**src/rtl/key_event_pkg.sv**
```systemverilog
// key_event_pkg
//   Shared definitions for the keypad event queue: keycode layout constants,
//   the packed event record stored in the FIFO, the FSM state encoding and a
//   helper that decides whether the scanner reports a usable key.
//   The optional auto-repeat feature is selected with the KEY_REPEAT_EN macro
//   in key_event_queue.sv.
package key_event_pkg;

    localparam int         KEYCODE_W   = 5;
    localparam logic [2:0] COL_INVALID = 3'h7;
    localparam logic [2:0] COL_MAX     = 3'd4;

    // One queued event; rpt is the auto-repeat flag ("repeat" is a keyword).
    typedef struct packed {
        logic                 rpt;
        logic                 press;
        logic [KEYCODE_W-1:0] code;
    } key_event_t;

    localparam int EVENT_W = $bits(key_event_t);

    typedef enum logic [1:0] {
        ST_IDLE   = 2'd0,
        ST_HELD   = 2'd1,
        ST_CHANGE = 2'd2
    } key_state_e;

    // keycode is {col[2:0], row[1:0]}; columns above COL_MAX (including
    // COL_INVALID) mean the scanner has nothing usable.
    function automatic logic key_is_down(input logic ready,
                                         input logic [KEYCODE_W-1:0] code);
        return ready && (code[4:2] <= COL_MAX);
    endfunction

endpackage

```
**src/rtl/key_event_fifo.sv**
```systemverilog
// key_event_fifo
//   First-word-fall-through FIFO for key events. The head entry is always
//   presented on pop_data; it is meaningful only while empty=0.
//   Ports:
//     clk, rst_n       clock, async active-low reset
//     push, push_data  write request (ignored when full unless a pop is taken)
//     pop              read request (ignored when empty)
//     pop_data         head entry
//     full, empty      occupancy flags
module key_event_fifo #(
    parameter int DEPTH = 8,
    parameter int WIDTH = 7
) (
    input  logic             clk,
    input  logic             rst_n,
    input  logic             push,
    input  logic [WIDTH-1:0] push_data,
    input  logic             pop,
    output logic [WIDTH-1:0] pop_data,
    output logic             full,
    output logic             empty
);

    localparam int AW = $clog2(DEPTH);

    // Pointers carry one extra wrap bit to tell full from empty.
    logic [AW:0]                  wr_ptr_q, wr_ptr_d;
    logic [AW:0]                  rd_ptr_q, rd_ptr_d;
    logic [DEPTH-1:0][WIDTH-1:0]  mem_q;
    logic                         pop_ok;
    logic                         push_ok;

    assign empty = (wr_ptr_q == rd_ptr_q);
    assign full  = (wr_ptr_q[AW] != rd_ptr_q[AW]) &&
                   (wr_ptr_q[AW-1:0] == rd_ptr_q[AW-1:0]);

    assign pop_ok  = pop & ~empty;
    // A pop in the same cycle frees the slot the push lands in.
    assign push_ok = push & (~full | pop_ok);

    assign pop_data = mem_q[rd_ptr_q[AW-1:0]];

    always_comb begin
        wr_ptr_d = wr_ptr_q + {{AW{1'b0}}, push_ok};
        rd_ptr_d = rd_ptr_q + {{AW{1'b0}}, pop_ok};
    end

    always_ff @(posedge clk or negedge rst_n) begin
        if (!rst_n) begin
            wr_ptr_q <= '0;
            rd_ptr_q <= '0;
            mem_q    <= '0;
        end else begin
            wr_ptr_q <= wr_ptr_d;
            rd_ptr_q <= rd_ptr_d;
            if (push_ok) mem_q[wr_ptr_q[AW-1:0]] <= push_data;
        end
    end

endmodule

```
**src/rtl/key_event_queue.sv**
```systemverilog
// key_event_queue
//   Turns the scanner's level-style ready/keycode pair into discrete press and
//   release events, queued in a FWFT FIFO with a valid/ready output.
//   Optional feature: define KEY_REPEAT_EN to emit auto-repeat events while a
//   key stays held (first after REPEAT_DELAY cycles, then every REPEAT_PERIOD).
//   Ports:
//     clk, rst_n          clock (shared with scanner), async active-low reset
//     ready, keycode      scanner outputs, keycode = {col[2:0], row[1:0]}
//     ev_valid, ev_ready  event handshake; pop on ev_valid & ev_ready
//     ev_press, ev_repeat, ev_code   head event fields
//     overflow, ov_clr    sticky drop flag and its synchronous clear
module key_event_queue
    import key_event_pkg::*;
#(
    parameter int DEPTH         = 8,
    parameter int REPEAT_DELAY  = 25_000_000,
    parameter int REPEAT_PERIOD = 5_000_000
) (
    input  logic                 clk,
    input  logic                 rst_n,
    input  logic                 ready,
    input  logic [KEYCODE_W-1:0] keycode,
    output logic                 ev_valid,
    input  logic                 ev_ready,
    output logic                 ev_press,
    output logic                 ev_repeat,
    output logic [KEYCODE_W-1:0] ev_code,
    output logic                 overflow,
    input  logic                 ov_clr
);

    localparam logic [1:0] IDLE   = ST_IDLE;
    localparam logic [1:0] HELD   = ST_HELD;
    localparam logic [1:0] CHANGE = ST_CHANGE;

    logic [1:0]           state_q, state_d;
    logic [KEYCODE_W-1:0] held_q, held_d;
    logic                 overflow_q, overflow_d;
    logic                 key_down;
    logic                 push;
    key_event_t           push_ev;
    key_event_t           head;
    logic                 fifo_full;
    logic                 fifo_empty;
    logic                 pop_ok;
    logic                 ov_set;
    logic                 repeat_hit;

    assign key_down = key_is_down(ready, keycode);

`ifdef KEY_REPEAT_EN
    localparam int CNT_MAX = (REPEAT_DELAY > REPEAT_PERIOD) ? REPEAT_DELAY : REPEAT_PERIOD;
    localparam int CNT_W   = $clog2(CNT_MAX) + 1;
    localparam logic [CNT_W-1:0] FIRST_LIM = CNT_W'(REPEAT_DELAY - 1);
    localparam logic [CNT_W-1:0] NEXT_LIM  = CNT_W'(REPEAT_PERIOD - 1);

    logic [CNT_W-1:0] cnt_q, cnt_d;
    logic             first_q, first_d;   // still waiting for the first repeat

    assign repeat_hit = (state_q == HELD) && key_down && (keycode == held_q) &&
                        (cnt_q == (first_q ? FIRST_LIM : NEXT_LIM));

    // Outside HELD the counter is parked at zero, so entering HELD from IDLE
    // or CHANGE always starts a fresh delay.
    always_comb begin
        cnt_d   = cnt_q + 1'b1;
        first_d = first_q;
        if (state_q != HELD) begin
            cnt_d   = '0;
            first_d = 1'b1;
        end else if (repeat_hit) begin
            cnt_d   = '0;
            first_d = 1'b0;
        end
    end

    always_ff @(posedge clk or negedge rst_n) begin
        if (!rst_n) begin
            cnt_q   <= '0;
            first_q <= 1'b1;
        end else begin
            cnt_q   <= cnt_d;
            first_q <= first_d;
        end
    end

    assign ev_repeat = head.rpt;
`else
    localparam int unused_repeat_cfg = REPEAT_DELAY + REPEAT_PERIOD;
    logic unused_rpt;

    assign repeat_hit = 1'b0;
    assign ev_repeat  = 1'b0;
    assign unused_rpt = head.rpt;
`endif

    // Event FSM: at most one push per cycle. Release/change branches come
    // before the repeat branch, so they win over a coincident repeat.
    always_comb begin
        state_d = state_q;
        held_d  = held_q;
        push    = 1'b0;
        push_ev = '{rpt: 1'b0, press: 1'b1, code: held_q};
        case (state_q)
            IDLE: begin
                if (key_down) begin
                    held_d       = keycode;
                    push         = 1'b1;
                    push_ev.code = keycode;
                    state_d      = HELD;
                end
            end
            HELD: begin
                if (!key_down) begin
                    push          = 1'b1;
                    push_ev.press = 1'b0;
                    state_d       = IDLE;
                end else if (keycode != held_q) begin
                    push          = 1'b1;
                    push_ev.press = 1'b0;
                    held_d        = keycode;
                    state_d       = CHANGE;
                end else if (repeat_hit) begin
                    push        = 1'b1;
                    push_ev.rpt = 1'b1;
                end
            end
            CHANGE: begin
                // Key-up here is picked up next cycle from HELD.
                push    = 1'b1;
                state_d = HELD;
            end
            default: state_d = IDLE;
        endcase
    end

    assign pop_ok = ev_valid & ev_ready;
    // A drop only happens when the FIFO stays full through this cycle.
    assign ov_set = push & fifo_full & ~pop_ok;

    always_comb begin
        overflow_d = overflow_q;
        if (ov_set)      overflow_d = 1'b1;
        else if (ov_clr) overflow_d = 1'b0;
    end

    always_ff @(posedge clk or negedge rst_n) begin
        if (!rst_n) begin
            state_q    <= IDLE;
            held_q     <= '0;
            overflow_q <= 1'b0;
        end else begin
            state_q    <= state_d;
            held_q     <= held_d;
            overflow_q <= overflow_d;
        end
    end

    key_event_fifo #(
        .DEPTH (DEPTH),
        .WIDTH (EVENT_W)
    ) u_fifo (
        .clk       (clk),
        .rst_n     (rst_n),
        .push      (push),
        .push_data (push_ev),
        .pop       (ev_ready),
        .pop_data  (head),
        .full      (fifo_full),
        .empty     (fifo_empty)
    );

    assign ev_valid = ~fifo_empty;
    assign ev_press = head.press;
    assign ev_code  = head.code;
    assign overflow = overflow_q;

endmodule

```
**config.mk**
```make
export PLATFORM = ihp-sg13g2
export DESIGN_NAME = key_event_queue
export DESIGN_NICKNAME = d
export VERILOG_FILES = /design/src/rtl/key_event_pkg.sv /design/src/rtl/key_event_fifo.sv /design/src/rtl/key_event_queue.sv
export SDC_FILE = /design/constraint.sdc
export NUM_CORES = 1
export LEC_CHECK = 0
export ABC_AREA = 1
export BUFFER_PORTS_ARGS = -buffer_cell sg13g2_buf_2
export CORE_UTILIZATION = 35
export CTS_CLUSTER_DIAMETER = 30
export DETAILED_ROUTE_END_ITERATION = 6
export HOLD_SLACK_MARGIN = 0.02
export SYNTH_ARGS = -nofsm -noshare
export SYNTH_HDL_FRONTEND = slang
export SYNTH_HIERARCHICAL = 1
export SYNTH_SLANG_ARGS = --single-unit
```
**constraint.sdc**
```tcl
create_clock -name clk -period 1.65 [get_ports clk]
set_clock_uncertainty 0.2 [all_clocks]
set_input_delay 0.0825 -clock clk [delete_from_list [all_inputs] [get_ports clk]]
set_output_delay 0.0825 -clock clk [all_outputs]
set_load 0.05 [all_outputs]
```
# Word level (Yosys, flattened, before mapping)
# Cells that the tools add are included.
# classes
addsub,2
order_cmp,4
n_eq_ne,10
muxes,23
bitwise_logic,8
n_reduce_logical,8
# ops
op,n
56-bit bitwise mux,1
7-bit binary-select mux with 3-bit select,1
7-bit demux with 3-bit select,1
5-bit 2-to-1 mux,4
5-bit case mux with 2 select lines,1
4-bit by 1-bit adder with 4-bit output,2
"3-bit by 4-bit less-than comparator with 1-bit output, second input constant",2
1-bit 2-to-1 mux,8
7-bit 2-to-1 mux,1
2-bit 2-to-1 mux,3
6-bit 2-to-1 mux,1
"2-bit != test, second input constant",3
2-bit case mux with 3 select lines,1
5-bit != test,1
1-bit AND,4
4-bit == test,1
2-bit nonzero test,2
3-bit == test,1
"3-bit by 1-bit >= comparator with 1-bit output, second input constant",1
"3-bit <= comparator, second input constant",1
1-bit logical AND,3
"3-bit != test, second input constant",1
1-bit NOT,3
1-bit case mux with 3 select lines,1
7 further kinds,7
# word_totals
register_bits,72
input_bits,10
out_inout_bits,9

# Logic depth before layout (Yosys ltp)
# Gate-level depths: netlist of run 1.
# depth
ltp_word,7
depth_mapped,13

# Hierarchy
# The synthesis of run 1 kept the hierarchy.
# modules_own_cells
mod,instances,cells_per_inst,area_per_inst_um2,seq_area_each_um2
key_event_fifo,1,374,5824.2,3135.3
key_event_queue,1,96,1106.8,391.9

# Worst setup path after synthesis of run 1
# No wires, ideal clock.
# synth_timing
path_kind,register to register
from,register held_q[0]
to,register u_fifo/mem_q[21] in the netlist's numbering
setup_time_ps,121
t_arrival_ps,1179
slack_ps,151
path_stages_with_launch,12
path_buffers,0
period_less_slack_ps,1499
path_cell_list,dfrbpq_1 nand2_1 o21ai_1 nor2_1 nand3_1 nand2_1 nand2_1 inv_1 nor3_2 nand3_1 nand2_1 nand2_1
# synth_between
elab_chain_len,5
word_cells_on_any_way,8
cone_classes,eq/ne: 1; mux: 6; bitwise: 1
# synth_lines
element,line_no,text
start: declaration,key_event_queue.sv:37,"logic [KEYCODE_W-1:0] held_q, held_d;"
start signal: assignment,key_event_queue.sv:154,held_q <= held_d;
5-bit != test,key_event_queue.sv:118,end else if (keycode != held_q) begin
1-bit 2-to-1 mux,key_event_queue.sv:118,
1-bit 2-to-1 mux,key_event_queue.sv:114,if (!key_down) begin
1-bit case mux with 3 select lines,key_event_queue.sv:104,case (state_q)
via push,key_event_queue.sv:40,logic push;
1-bit AND,key_event_fifo.sv:39,assign push_ok = push & (~full | pop_ok);
end signal: indexed assignment,key_event_fifo.sv:56,if (push_ok) mem_q[wr_ptr_q[AW-1:0]] <= push_data;
end: declaration,key_event_fifo.sv:29,logic [DEPTH-1:0][WIDTH-1:0] mem_q;
# The timed path passes the listed nets, and every way through them passes these cells.
# A chain may end at the register's enable or synchronous reset.

# Worst setup path in the final report of run 1
# layout_timing
from,input port keycode[2]
to,register overflow_q (netlist: overflow)
# layout_between
elab_chain_len,7
word_cells_on_any_way,11
cone_classes,order compare: 1; eq/ne: 1; mux: 5; bitwise: 2; reduce/logical: 2
# layout_lines
element,line_no,text
start: declaration,key_event_queue.sv:22,"input logic [KEYCODE_W-1:0] keycode,"
3-bit <= comparator or 5-bit != test (tied branches),"key_event_pkg.sv:32, key_event_queue.sv:118",
1-bit logical AND or 1-bit 2-to-1 mux (tied branches),"key_event_pkg.sv:32, key_event_queue.sv:118",
1-bit 2-to-1 mux (on tied branches),"key_event_queue.sv:114, key_event_queue.sv:106",
1-bit case mux with 3 select lines (*),key_event_queue.sv:104,
via push,key_event_queue.sv:40,
1-bit AND (*) (2 in a row),key_event_queue.sv:139,assign ov_set = push & fifo_full & ~pop_ok;
1-bit 2-to-1 mux or 2-bit nonzero test (tied branches),--,
end signal: assignment,key_event_queue.sv:155,overflow_q <= overflow_d;
end: declaration,key_event_queue.sv:38,"logic overflow_q, overflow_d;"
# The timed path passes the listed nets; every way through them passes the cells marked *.

==> results of run 1 <==
-- sequential cells by signal (all words and copies together), names as in the netlist --
| name | count |
|---|---|
| u_fifo/rd_ptr_q | 4 |
| overflow | 1 |
| u_fifo/mem_q | 48 |
| u_fifo/wr_ptr_q | 4 |
| state_q | 2 |
| held_q | 5 |
-- area by class of cell --
| cell class | count | area (um^2) |
|---|---|---|
| timing repair buffer | 109 | 1110 |
| tie | 1 | 7.258 |
| sequential | 64 | 3143 |
| inverter | 36 | 212.3 |
| multi-input combinational | 303 | 2676 |
| fill | 1111 | 10110 |
| clock buffer | 17 | 391.9 |
-- worst paths after layout --
| check | to | slack [ps] |
|---|---|---|
| max in group asynchronous | u_fifo/mem_q[49] | 570 |
| setup / recovery | overflow | 70 |
| hold / removal | state_q[1] | 50 |
| setup reg to reg | overflow | 70 |
| hold reg to reg | u_fifo/mem_q[37] | 90 |
| min in group asynchronous | u_fifo/mem_q[18] | 90 |
-- metrics by stage --
step / TNS [ps] / cells / utilization, % / power [mW] / hold WS, ps
3_3_place_gp: 0 / 477 / 37.65 / 5.779 / 71.60
4_1_cts: 0 / 509 / 41.28 / 7.024 / 20.77
5_1_grt: -254.9 / 530 / 42.71 / 7.625 / 73.82
2_1_floorplan: 0 / 428 / - / 5.106 / -20.49
6_report: 0 / 530 / 42.71 / 7.183 / 45.03
3_5_place_dp: 0 / 477 / 37.65 / 5.822 / 79.91
-- placed cells by master, fill, tap and decap left out --
master and instances:
dlygate4sd3_1 15, a21oi_1 20, buf_4 13, buf_2 26, nor2b_1 2, nor2_1 26, xor2_1 3, dfrbpq_2 4
nor3_2 3, nand2b_1 4, nand2_1 104, o21ai_1 73, inv_4 2, tielo 1, xnor2_1 8, buf_1 53
nor2_2 2, buf_8 19, dfrbpq_1 60, nand3_1 42, inv_1 31, inv_2 3, mux2_1 6, nor2b_2 3
nand2_2 7
-- tightest hold or removal path, delay by kind of cell --
kind / cells / cell delay (ps)
simple gates: 4 / 300
xor+xnor: 1 / 70
buf+inv: 1 / 80
-- power by group --
part | switching [mW] | total, mW | internal, mW
logic | 1.62 | 2.70 | 1.09
registers | 0.278 | 3.34 | 3.06
clock network | 0.416 | 1.15 | 0.729
total | 2.31 | 7.18 | 4.87
-- per-layer routing --
metal / vias up / GRT usage (%) / part of all wire [%]
Metal1: 1648 / - / -
Metal2: 1402 / 12.80 / 51
Metal3: 53 / 9.614 / 46
Metal4: 4 / 0 / 1.8
Metal5: - / 0 / 0.32
-- timing repair --
action                                 CTS  global route
gates resized for setup                  3            26
pin swaps                                0            11
setup endpoints to repair                6            56
hold buffers                            15             0
setup buffers                            0            22
endpoints found under the hold margin   31             0
==> flow_summary_export.csv, run 1 <==
group,metric,value,unit
outcome,status,"complete, but fails checks",
outcome,violations,"max-fanout violations",
setup_path,path_cells,"dlygate4sd3_1 -> buf_2 -> xnor2_1 -> nand2_1 -> nor2_2 -> nand3_1 -> nand2_2 -> nand2_2 -> buf_2 -> nand2_1 -> nand2_1 -> dlygate4sd3_1",
final_layout,fin_area,7541,um^2
placement,place.gp.congestion,0.4612,
timing,drv_fanout,1,
timing,fin_crit,1584,ps
final_layout,drive_gt1_share,15.47,%
placement,place_area,6646,um^2
setup_path,worst_setup_path_start_kind,"input port",
hold_path,hold_class,"input port to register",
floorplan,die_area,28460,um^2
grt,grt_pass1_wl,18150,um
drt,wl_metal4,199,um
floorplan,taps,0,
grt,grt-ovfl-total,0,
grt,grt_start_max_net_pins,17,
placement,numPortBuffers,17,
timing,fmax,0.6311,GHz
clocking,cts_buffer_depth,2,
setup_path,critPathMostFrequentCell,"nand2_1",
timing,timing.slew.headroom,88.78,%
yosys,ys_warn_count,4,
setup_path,startpoint,"keycode[2]",
clocking,numCtsBuffers,17,
setup_path,crit_buf_inv,4,
placement,dpl_worst_slack,35.48,ps
yosys,synth_area_per_cell,14.62,um^2
setup_path,crit_family,"buffers and inverters",
clocking,h-tree-depth,4,
power_and_ir_drop,ir_drop,0.008061,V
timing,rsz0062_at_grt,"yes",
grt,grt_antenna_before_repair,0,
hold_path,holdPathStages,6,
drt,dr.pass1.iters,4,
floorplan,die-height,168.7,um
drt,wl_per_cell,21.43,um
drt,drc,0,
setup_path,cp_slowest_cell,"dlygate4sd3_1",
drt,route.antenna.remaining_nets,0,
setup_path,r2r_cells,10,
clocking,cts.sinks,64,
drt,wl,11360,um
grt,first_global_vias,3102,
clocking,cts_tree,"built",
floorplan,start_util,35.45,%
power_and_ir_drop,leakagePower,672.2,nW
drt,via_per_inst,5.862,
job,cap_viol_max_count,0,
timing,hold_viol,0,
setup_path,crit_cells,12,
setup_path,worstPathMaxFanout,4,
setup_path,cp_slowest_stage_delay,370,ps
drt,wl_metal3,5278,um
floorplan,coreArea,17650,um^2
final_layout,diodes,0,
drt,wl_metal2,5842,um
yosys,syn_area,6258,um^2
clocking,clkTransAtPathRegs,30,ps
clocking,cts_root_buffer,"buf_4",
placement,hpwl,8411,um
drt,num_vias,3107,
hold_path,hp-start,"keycode[3]",
floorplan,rows,35,
yosys,syn_nets,438,
setup_path,critPathKind,"input port to register",
setup_path,r2r_start,"held_q[2]",
final_layout,area_growth,20.50,%
floorplan,die_x,168.7,um
yosys,synthCells,428,
drt,drtIter0Drc,142,
setup_path,crit_path_end_kind,"register",
clocking,clock_latency,330,ps
setup_path,cp.required,1660,ps
timing,drv_slew,0,
final_layout,fin_nets,542,
timing,tightest_slew,281.4,ps
timing,fin_crit_sh,96.02,%
floorplan,num_io_pins,19,
grt,grt_util_all_layers,5.529,%
setup_path,worst_ep_arrival_time,1590,ps
power_and_ir_drop,power_density,952.5,nW/um^2
timing,worst_slack,65.59,ps
timing,setup_viol,0,
No activity file was read; power rests on OpenSTA's default activity.
==> inputs of run 2 (changes only) <==
- CORE_UTILIZATION: 35 -> 50
- PLACE_DENSITY: not set -> 0.69
==> run 2 against run 1 <==
  * Critical path type unchanged
  * Hold slack better by 44 ps
  * Largest cell class unchanged
  * Final area down 1.8%
  * Largest power group unchanged
  * Critical path depth unchanged
  * The flow still finishes with violations (max-fanout violations)
  * Die area down 24%
==> flow_summary_export.csv, run 2 (synthesized netlist as in run 1, its figures left out) <==
group,metric,value,unit
outcome,status,"complete, but fails checks",
outcome,violations,"max-fanout violations",
power_and_ir_drop,pwr-share-clk,16.0,%
placement,dpl_worst_slack,57.99,ps
power_and_ir_drop,switchingPower,2.304,mW
setup_path,reg2reg_setup_slack,80,ps
setup_path,r2r_cells,10,
clocking,cts_tree,"built",
grt,first_global_vias,3122,
setup_path,worstPathMaxFanout,4,
timing,rsz0062_at_grt,"yes",
final_layout,final_cell_mix,"104 x nand2_1, 73 x o21ai_1, 56 x dfrbpq_1, 49 x buf_1, 42 x nand3_1",
final_layout,drive_gt1_share,15.64,%
power_and_ir_drop,p_int,4.875,mW
final_layout,fin_area,7405,um^2
timing,worst_slack,57.77,ps
timing,whs,89.24,ps
hold_path,hold_class,"register to register",
drt,drtIter0Drc,165,
setup_path,cp_slowest_cell,"dlygate4sd3_1",
setup_path,worst_ep_arrival_time,1600,ps
hold_path,min_to,"u_fifo/rd_ptr_q[3]",
clocking,clock_latency,330,ps
hold_path,hp-start,"u_fifo/rd_ptr_q[3]",
grt,grt_util_all_layers,7.470,%
setup_path,r2r-end,"overflow",
setup_path,critPathMostFrequentCell,"nand2_1",
timing,hold_viol,0,
grt,grt_start_max_net_pins,17,
clocking,cts.sinks,64,
drt,via_per_inst,5.882,
floorplan,coreArea,12210,um^2
final_layout,top_regs,"u_fifo/mem_q x48, held_q x5",
timing,setup_viol,0,
hold_path,holdPathStages,1,
power_and_ir_drop,leakagePower,341.9,nW
final_layout,largest_register_ffs,48,
setup_path,critPathKind,"input port to register",
final_layout,area_growth,18.32,%
clocking,clkTransAtPathRegs,30,ps
setup_path,path_cells,"dlygate4sd3_1 -> buf_2 -> xnor2_1 -> nand2_1 -> nor2_2 -> nand3_1 -> nand2_2 -> nand2_2 -> buf_2 -> nand2_1 -> nand2_1 -> dlygate4sd3_1",
timing,fmax,0.6280,GHz
final_layout,top_register,"u_fifo/mem_q",
drt,num_vias,3047,
clocking,numCtsBuffers,17,
setup_path,crit_path_end_kind,"register",
grt,grt_pass1_wl,18600,um
drt,dr.pass1.iters,5,
timing,fin_crit,1592,ps
timing,drv_fanout,1,
floorplan,num_io_pins,19,
drt,wl,11130,um
placement,place.gp.congestion,0.4740,
drt,drc,0,
final_layout,layout_commonest_cell,"nand2_1",
placement,hpwl,8251,um
timing,timing.slew.headroom,88.16,%
grt,grt-ovfl-total,0,
power_and_ir_drop,power_density,969.5,nW/um^2
final_layout,fin_util,60.66,%
floorplan,taps,0,
floorplan,die_area,21570,um^2
timing,fin_crit_sh,96.50,%
final_layout,fin_nets,530,
floorplan,start_util,51.26,%
final_layout,diodes,0,
setup_path,r2r_start,"held_q[2]",
power_and_ir_drop,seqPwrFrac,46.8,%
setup_path,crit_family,"buffers and inverters",
drt,route.antenna.remaining_nets,0,
drt,wl_per_cell,21.48,um
timing,drv_slew,0,
setup_path,worst_setup_path_start_kind,"input port",
timing,tightest_slew,296.9,ps
floorplan,die-height,146.9,um
floorplan,die_x,146.9,um
power_and_ir_drop,swShare,32.09,%
power_and_ir_drop,power_frac_comb,37.3,%
placement,numPortBuffers,17,
job,cap_viol_max_count,0,
clocking,cts_root_buffer,"buf_4",
grt,grt_antenna_before_repair,0,
floorplan,rows,29,
power_and_ir_drop,power,7.179,mW
clocking,cts_buffer_depth,2,
setup_path,cp_slowest_stage_delay,370,ps
setup_path,crit_buf_inv,4,
clocking,h-tree-depth,4,
setup_path,cp.required,1660,ps
placement,place_area,6668,um^2
power_and_ir_drop,ir_drop,0.01429,V
-- run 2: changes by cell type in the layout (fill, tap and decap cells not counted), sizes merged --
cell,previous run,this run
buf,111,102
dlygate4sd3,15,12
-- run 2: cell type report --
class	count	area, um^2
flip-flops and latches	64	3150
fillers	667	4803
inverters	36	208.7
multi-input cells	303	2676
clock buffers	17	391.9
tie cells	1	7.258
repair buffers	97	970.7
-- run 2: worst max-delay path by stage --
stage | start | to | slack [ps] | depth (start not counted)
floorplan | held_q[0] | u_fifo/mem_q[21] | 170 | 11
global placement | keycode[2] | u_fifo/mem_q[35] | 100 | 9
detailed placement | keycode[2] | u_fifo/mem_q[35] | 60 | 9
CTS | u_fifo/rd_ptr_q[0] | ev_code[3] | 9 | 8
global route | held_q[1] | u_fifo/mem_q[52] | -40 | 11
finish | keycode[2] | overflow | 60 | 12
-- run 2: what timing repair did --
action                     4_1_cts  5_1_grt
gates resized for setup         10       21
setup endpoints to repair        5       46
pin swaps                        0        8
setup buffers                    0        7
hold buffers                    12        0
hold endpoints to repair        31        0
-- run 2: per-stage QoR --
step,instances,TNS (ps)
6_report,518,0
5_1_grt,518,-447.9
4_1_cts,512,0
3_5_place_dp,483,0
3_3_place_gp,482,0
2_1_floorplan,428,0
-- run 2: layer usage --
layer / GRT usage, % / up-vias / wire, um
Metal4: 0 / 3 / 265
Metal3: 12.19 / 60 / 4994
Metal2: 18.40 / 1362 / 5849
Metal1: - / 1622 / -
Metal5: 0 / - / 17
-- run 2: power groups by stage --
stage               Sequential [mW]  Clock (mW)  Combinational (mW)
floorplan                      3.27           0                1.84
global placement               3.35           0                2.39
detailed placement             3.36           0                2.44
CTS                            3.34        1.17                2.54
global route                   3.42        1.24                2.98
finish                         3.36        1.15                2.68
==> inputs of run 3 (changes only) <==
- SETUP_SLACK_MARGIN: not set -> 0.5
==> run 3 against run 2 <==
  * Sequential power rose by 1%
  * Combinational power rose by 40%
  * Setup slack improved by 40 ps
  * Die area did not move
  * The flow finishes with violations (negative hold slack, max-fanout violations)
  * Critical path type unchanged
  * Hold slack worse by 250 ps
  * Largest power group is now combinational cells
==> flow_summary_export.csv, run 3 (synthesized netlist as in run 1, its figures left out) <==
group,metric,value,unit
outcome,status,"complete, but fails checks",
outcome,violations,"negative hold slack, max-fanout violations",
grt,grt_start_max_net_pins,17,
timing,timing.slew.headroom,88.98,%
grt,grt_util_all_layers,8.399,%
timing,fin_crit,1552,ps
setup_path,worst_setup_path_start_kind,"input port",
floorplan,coreArea,12210,um^2
power_and_ir_drop,seqPwrFrac,40.3,%
timing,drv_fanout,1,
clocking,cts_tree,"built",
drt,route.antenna.remaining_nets,0,
hold_path,hold_class,"input port to register",
drt,wl_per_cell,23.41,um
floorplan,num_io_pins,19,
drt,drc,0,
final_layout,top_regs,"u_fifo/mem_q x48, held_q x5",
final_layout,fin_nets,564,
power_and_ir_drop,swShare,32.58,%
final_layout,area_growth,35.60,%
final_layout,layout_commonest_cell,"buf_1",
timing,fin_crit_sh,94.08,%
clocking,numCtsBuffers,17,
clocking,h-tree-depth,4,
power_and_ir_drop,leakagePower,305.4,nW
setup_path,worstPathMaxFanout,8,
final_layout,top_register,"u_fifo/mem_q",
floorplan,taps,0,
setup_path,critPathKind,"input port to register",
final_layout,drive_gt1_share,32.63,%
clocking,cts.sinks,64,
grt,grt-ovfl-total,0,
job,cap_viol_max_count,0,
placement,place_inst,473,
power_and_ir_drop,p_int,5.686,mW
drt,via_per_inst,5.951,
placement,place_area,6610,um^2
power_and_ir_drop,power_density,994.0,nW/um^2
floorplan,die_x,146.9,um
floorplan,rows,29,
timing,fmax,0.6442,GHz
timing,timing.setup.tns,0,ps
timing,whs,-161.2,ps
setup_path,r2r_cells,10,
power_and_ir_drop,switchingPower,2.748,mW
grt,grt_pass1_wl,20510,um
placement,hpwl,8380,um
clocking,clock_latency,330,ps
power_and_ir_drop,pwr-share-clk,15.4,%
power_and_ir_drop,power_frac_comb,44.3,%
clocking,clkTransAtPathRegs,30,ps
setup_path,reg2reg_setup_slack,100,ps
drt,wl,13280,um
power_and_ir_drop,power,8.435,mW
clocking,cts_buffer_depth,2,
placement,place.gp.congestion,0.4571,
timing,drv_slew,0,
placement,numPortBuffers,17,
timing,setup_viol,0,
timing,tightest_slew,276.3,ps
grt,grt_antenna_before_repair,0,
final_layout,largest_register_ffs,48,
floorplan,die_area,21570,um^2
grt,first_global_vias,3319,
setup_path,worst_ep_arrival_time,1560,ps
timing,rsz0062_at_grt,"yes",
setup_path,crit_end,"u_fifo/mem_q[49]",
final_layout,final_cell_mix,"74 x buf_1, 73 x o21ai_1, 64 x nand2_2, 56 x dfrbpq_1, 47 x nand2_1",
final_layout,instances_no_fill,567,
final_layout,fin_area,8486,um^2
setup_path,crit_path_end_kind,"register",
setup_path,startpoint,"keycode[1]",
clocking,cts_root_buffer,"buf_4",
timing,hold_viol,2,
power_and_ir_drop,ir_drop,0.01276,V
final_layout,diodes,0,
drt,num_vias,3374,
setup_path,r2r-end,"u_fifo/mem_q[49]",
drt,dr.pass1.iters,4,
setup_path,r2r_start,"u_fifo/rd_ptr_q[2]",
setup_path,cp.required,1660,ps
floorplan,die-height,146.9,um
floorplan,start_util,51.26,%
drt,drtIter0Drc,206,
[run 3: changes by cell type in the layout (fill, tap and decap cells not counted), sizes merged]
cell	change
dlygate4sd2	+2
buf	+54
dlygate4sd3	-7
[run 3: cell type report]
cell class / count / area, um^2
inverters: 36 / 255.8
fillers: 559 / 3721
repair buffers: 131 / 1644
multi-input cells: 303 / 2928
clock buffers: 32 / 500.8
tie cells: 1 / 7.258
flip-flops and latches: 64 / 3150
[run 3: what timing repair did]
item | CTS | global route
endpoints found under the hold margin | 31 | 3
setup buffers | 46 | 9
pin swaps | 23 | 32
gates resized for setup | 100 | 56
endpoints found under the setup margin | 68 | 70
hold buffers | 6 | 1
[run 3: power groups by stage]
stage          combinational, mW  sequential [mW]  clock (mW)
2_1_floorplan               1.92             3.28           0
3_3_place_gp                2.41             3.36           0
3_5_place_dp                2.46             3.36           0
4_1_cts                     3.30             3.36        1.31
5_1_grt                     4.04             3.45        1.39
6_report                    3.74             3.40        1.30
[run 3: worst max-delay path, stage by stage]
cell and delay, ps:
buf_2 50, dlygate4sd3_1 390, inv_2 50, o21ai_1 110, nor2_2 60, nand3_1 60, nand2_2 60, nand2_2 60
buf_8 80, nand3_1 120, nor2b_2 140, buf_8 120, nand3_1 120, nand2_2 60
[run 3: metrics by stage]
stage               hold slack (ps)  util, %  worst slack [ps]
detailed placement            76.21    54.15             33.16
floorplan                    -20.49        -             268.8
finish                       -161.2    69.52             97.67
CTS                          -178.5    66.17             169.5
global placement              71.58    54.15             32.66
global route                 -173.7    69.52             12.83
[run 3: routing by layer]
layer,up-vias,GRT usage (%),wire length (um)
Metal5,-,0,2
Metal4,2,0.1073,528
Metal3,113,12.68,5582
Metal2,1543,21.94,7162
Metal1,1716,-,-
[run 3: worst min-delay path by stage]
stage                      from  cells after the start                to  slack (ps)
4_1_cts              keycode[4]                      5         held_q[4]        -180
2_1_floorplan             rst_n                      0          overflow         -20
3_3_place_gp   u_fifo/mem_q[21]                      2  u_fifo/mem_q[21]          70
3_5_place_dp   u_fifo/mem_q[21]                      2  u_fifo/mem_q[21]          80
6_report             keycode[4]                      5         held_q[4]        -160
5_1_grt              keycode[0]                      5         held_q[0]        -170
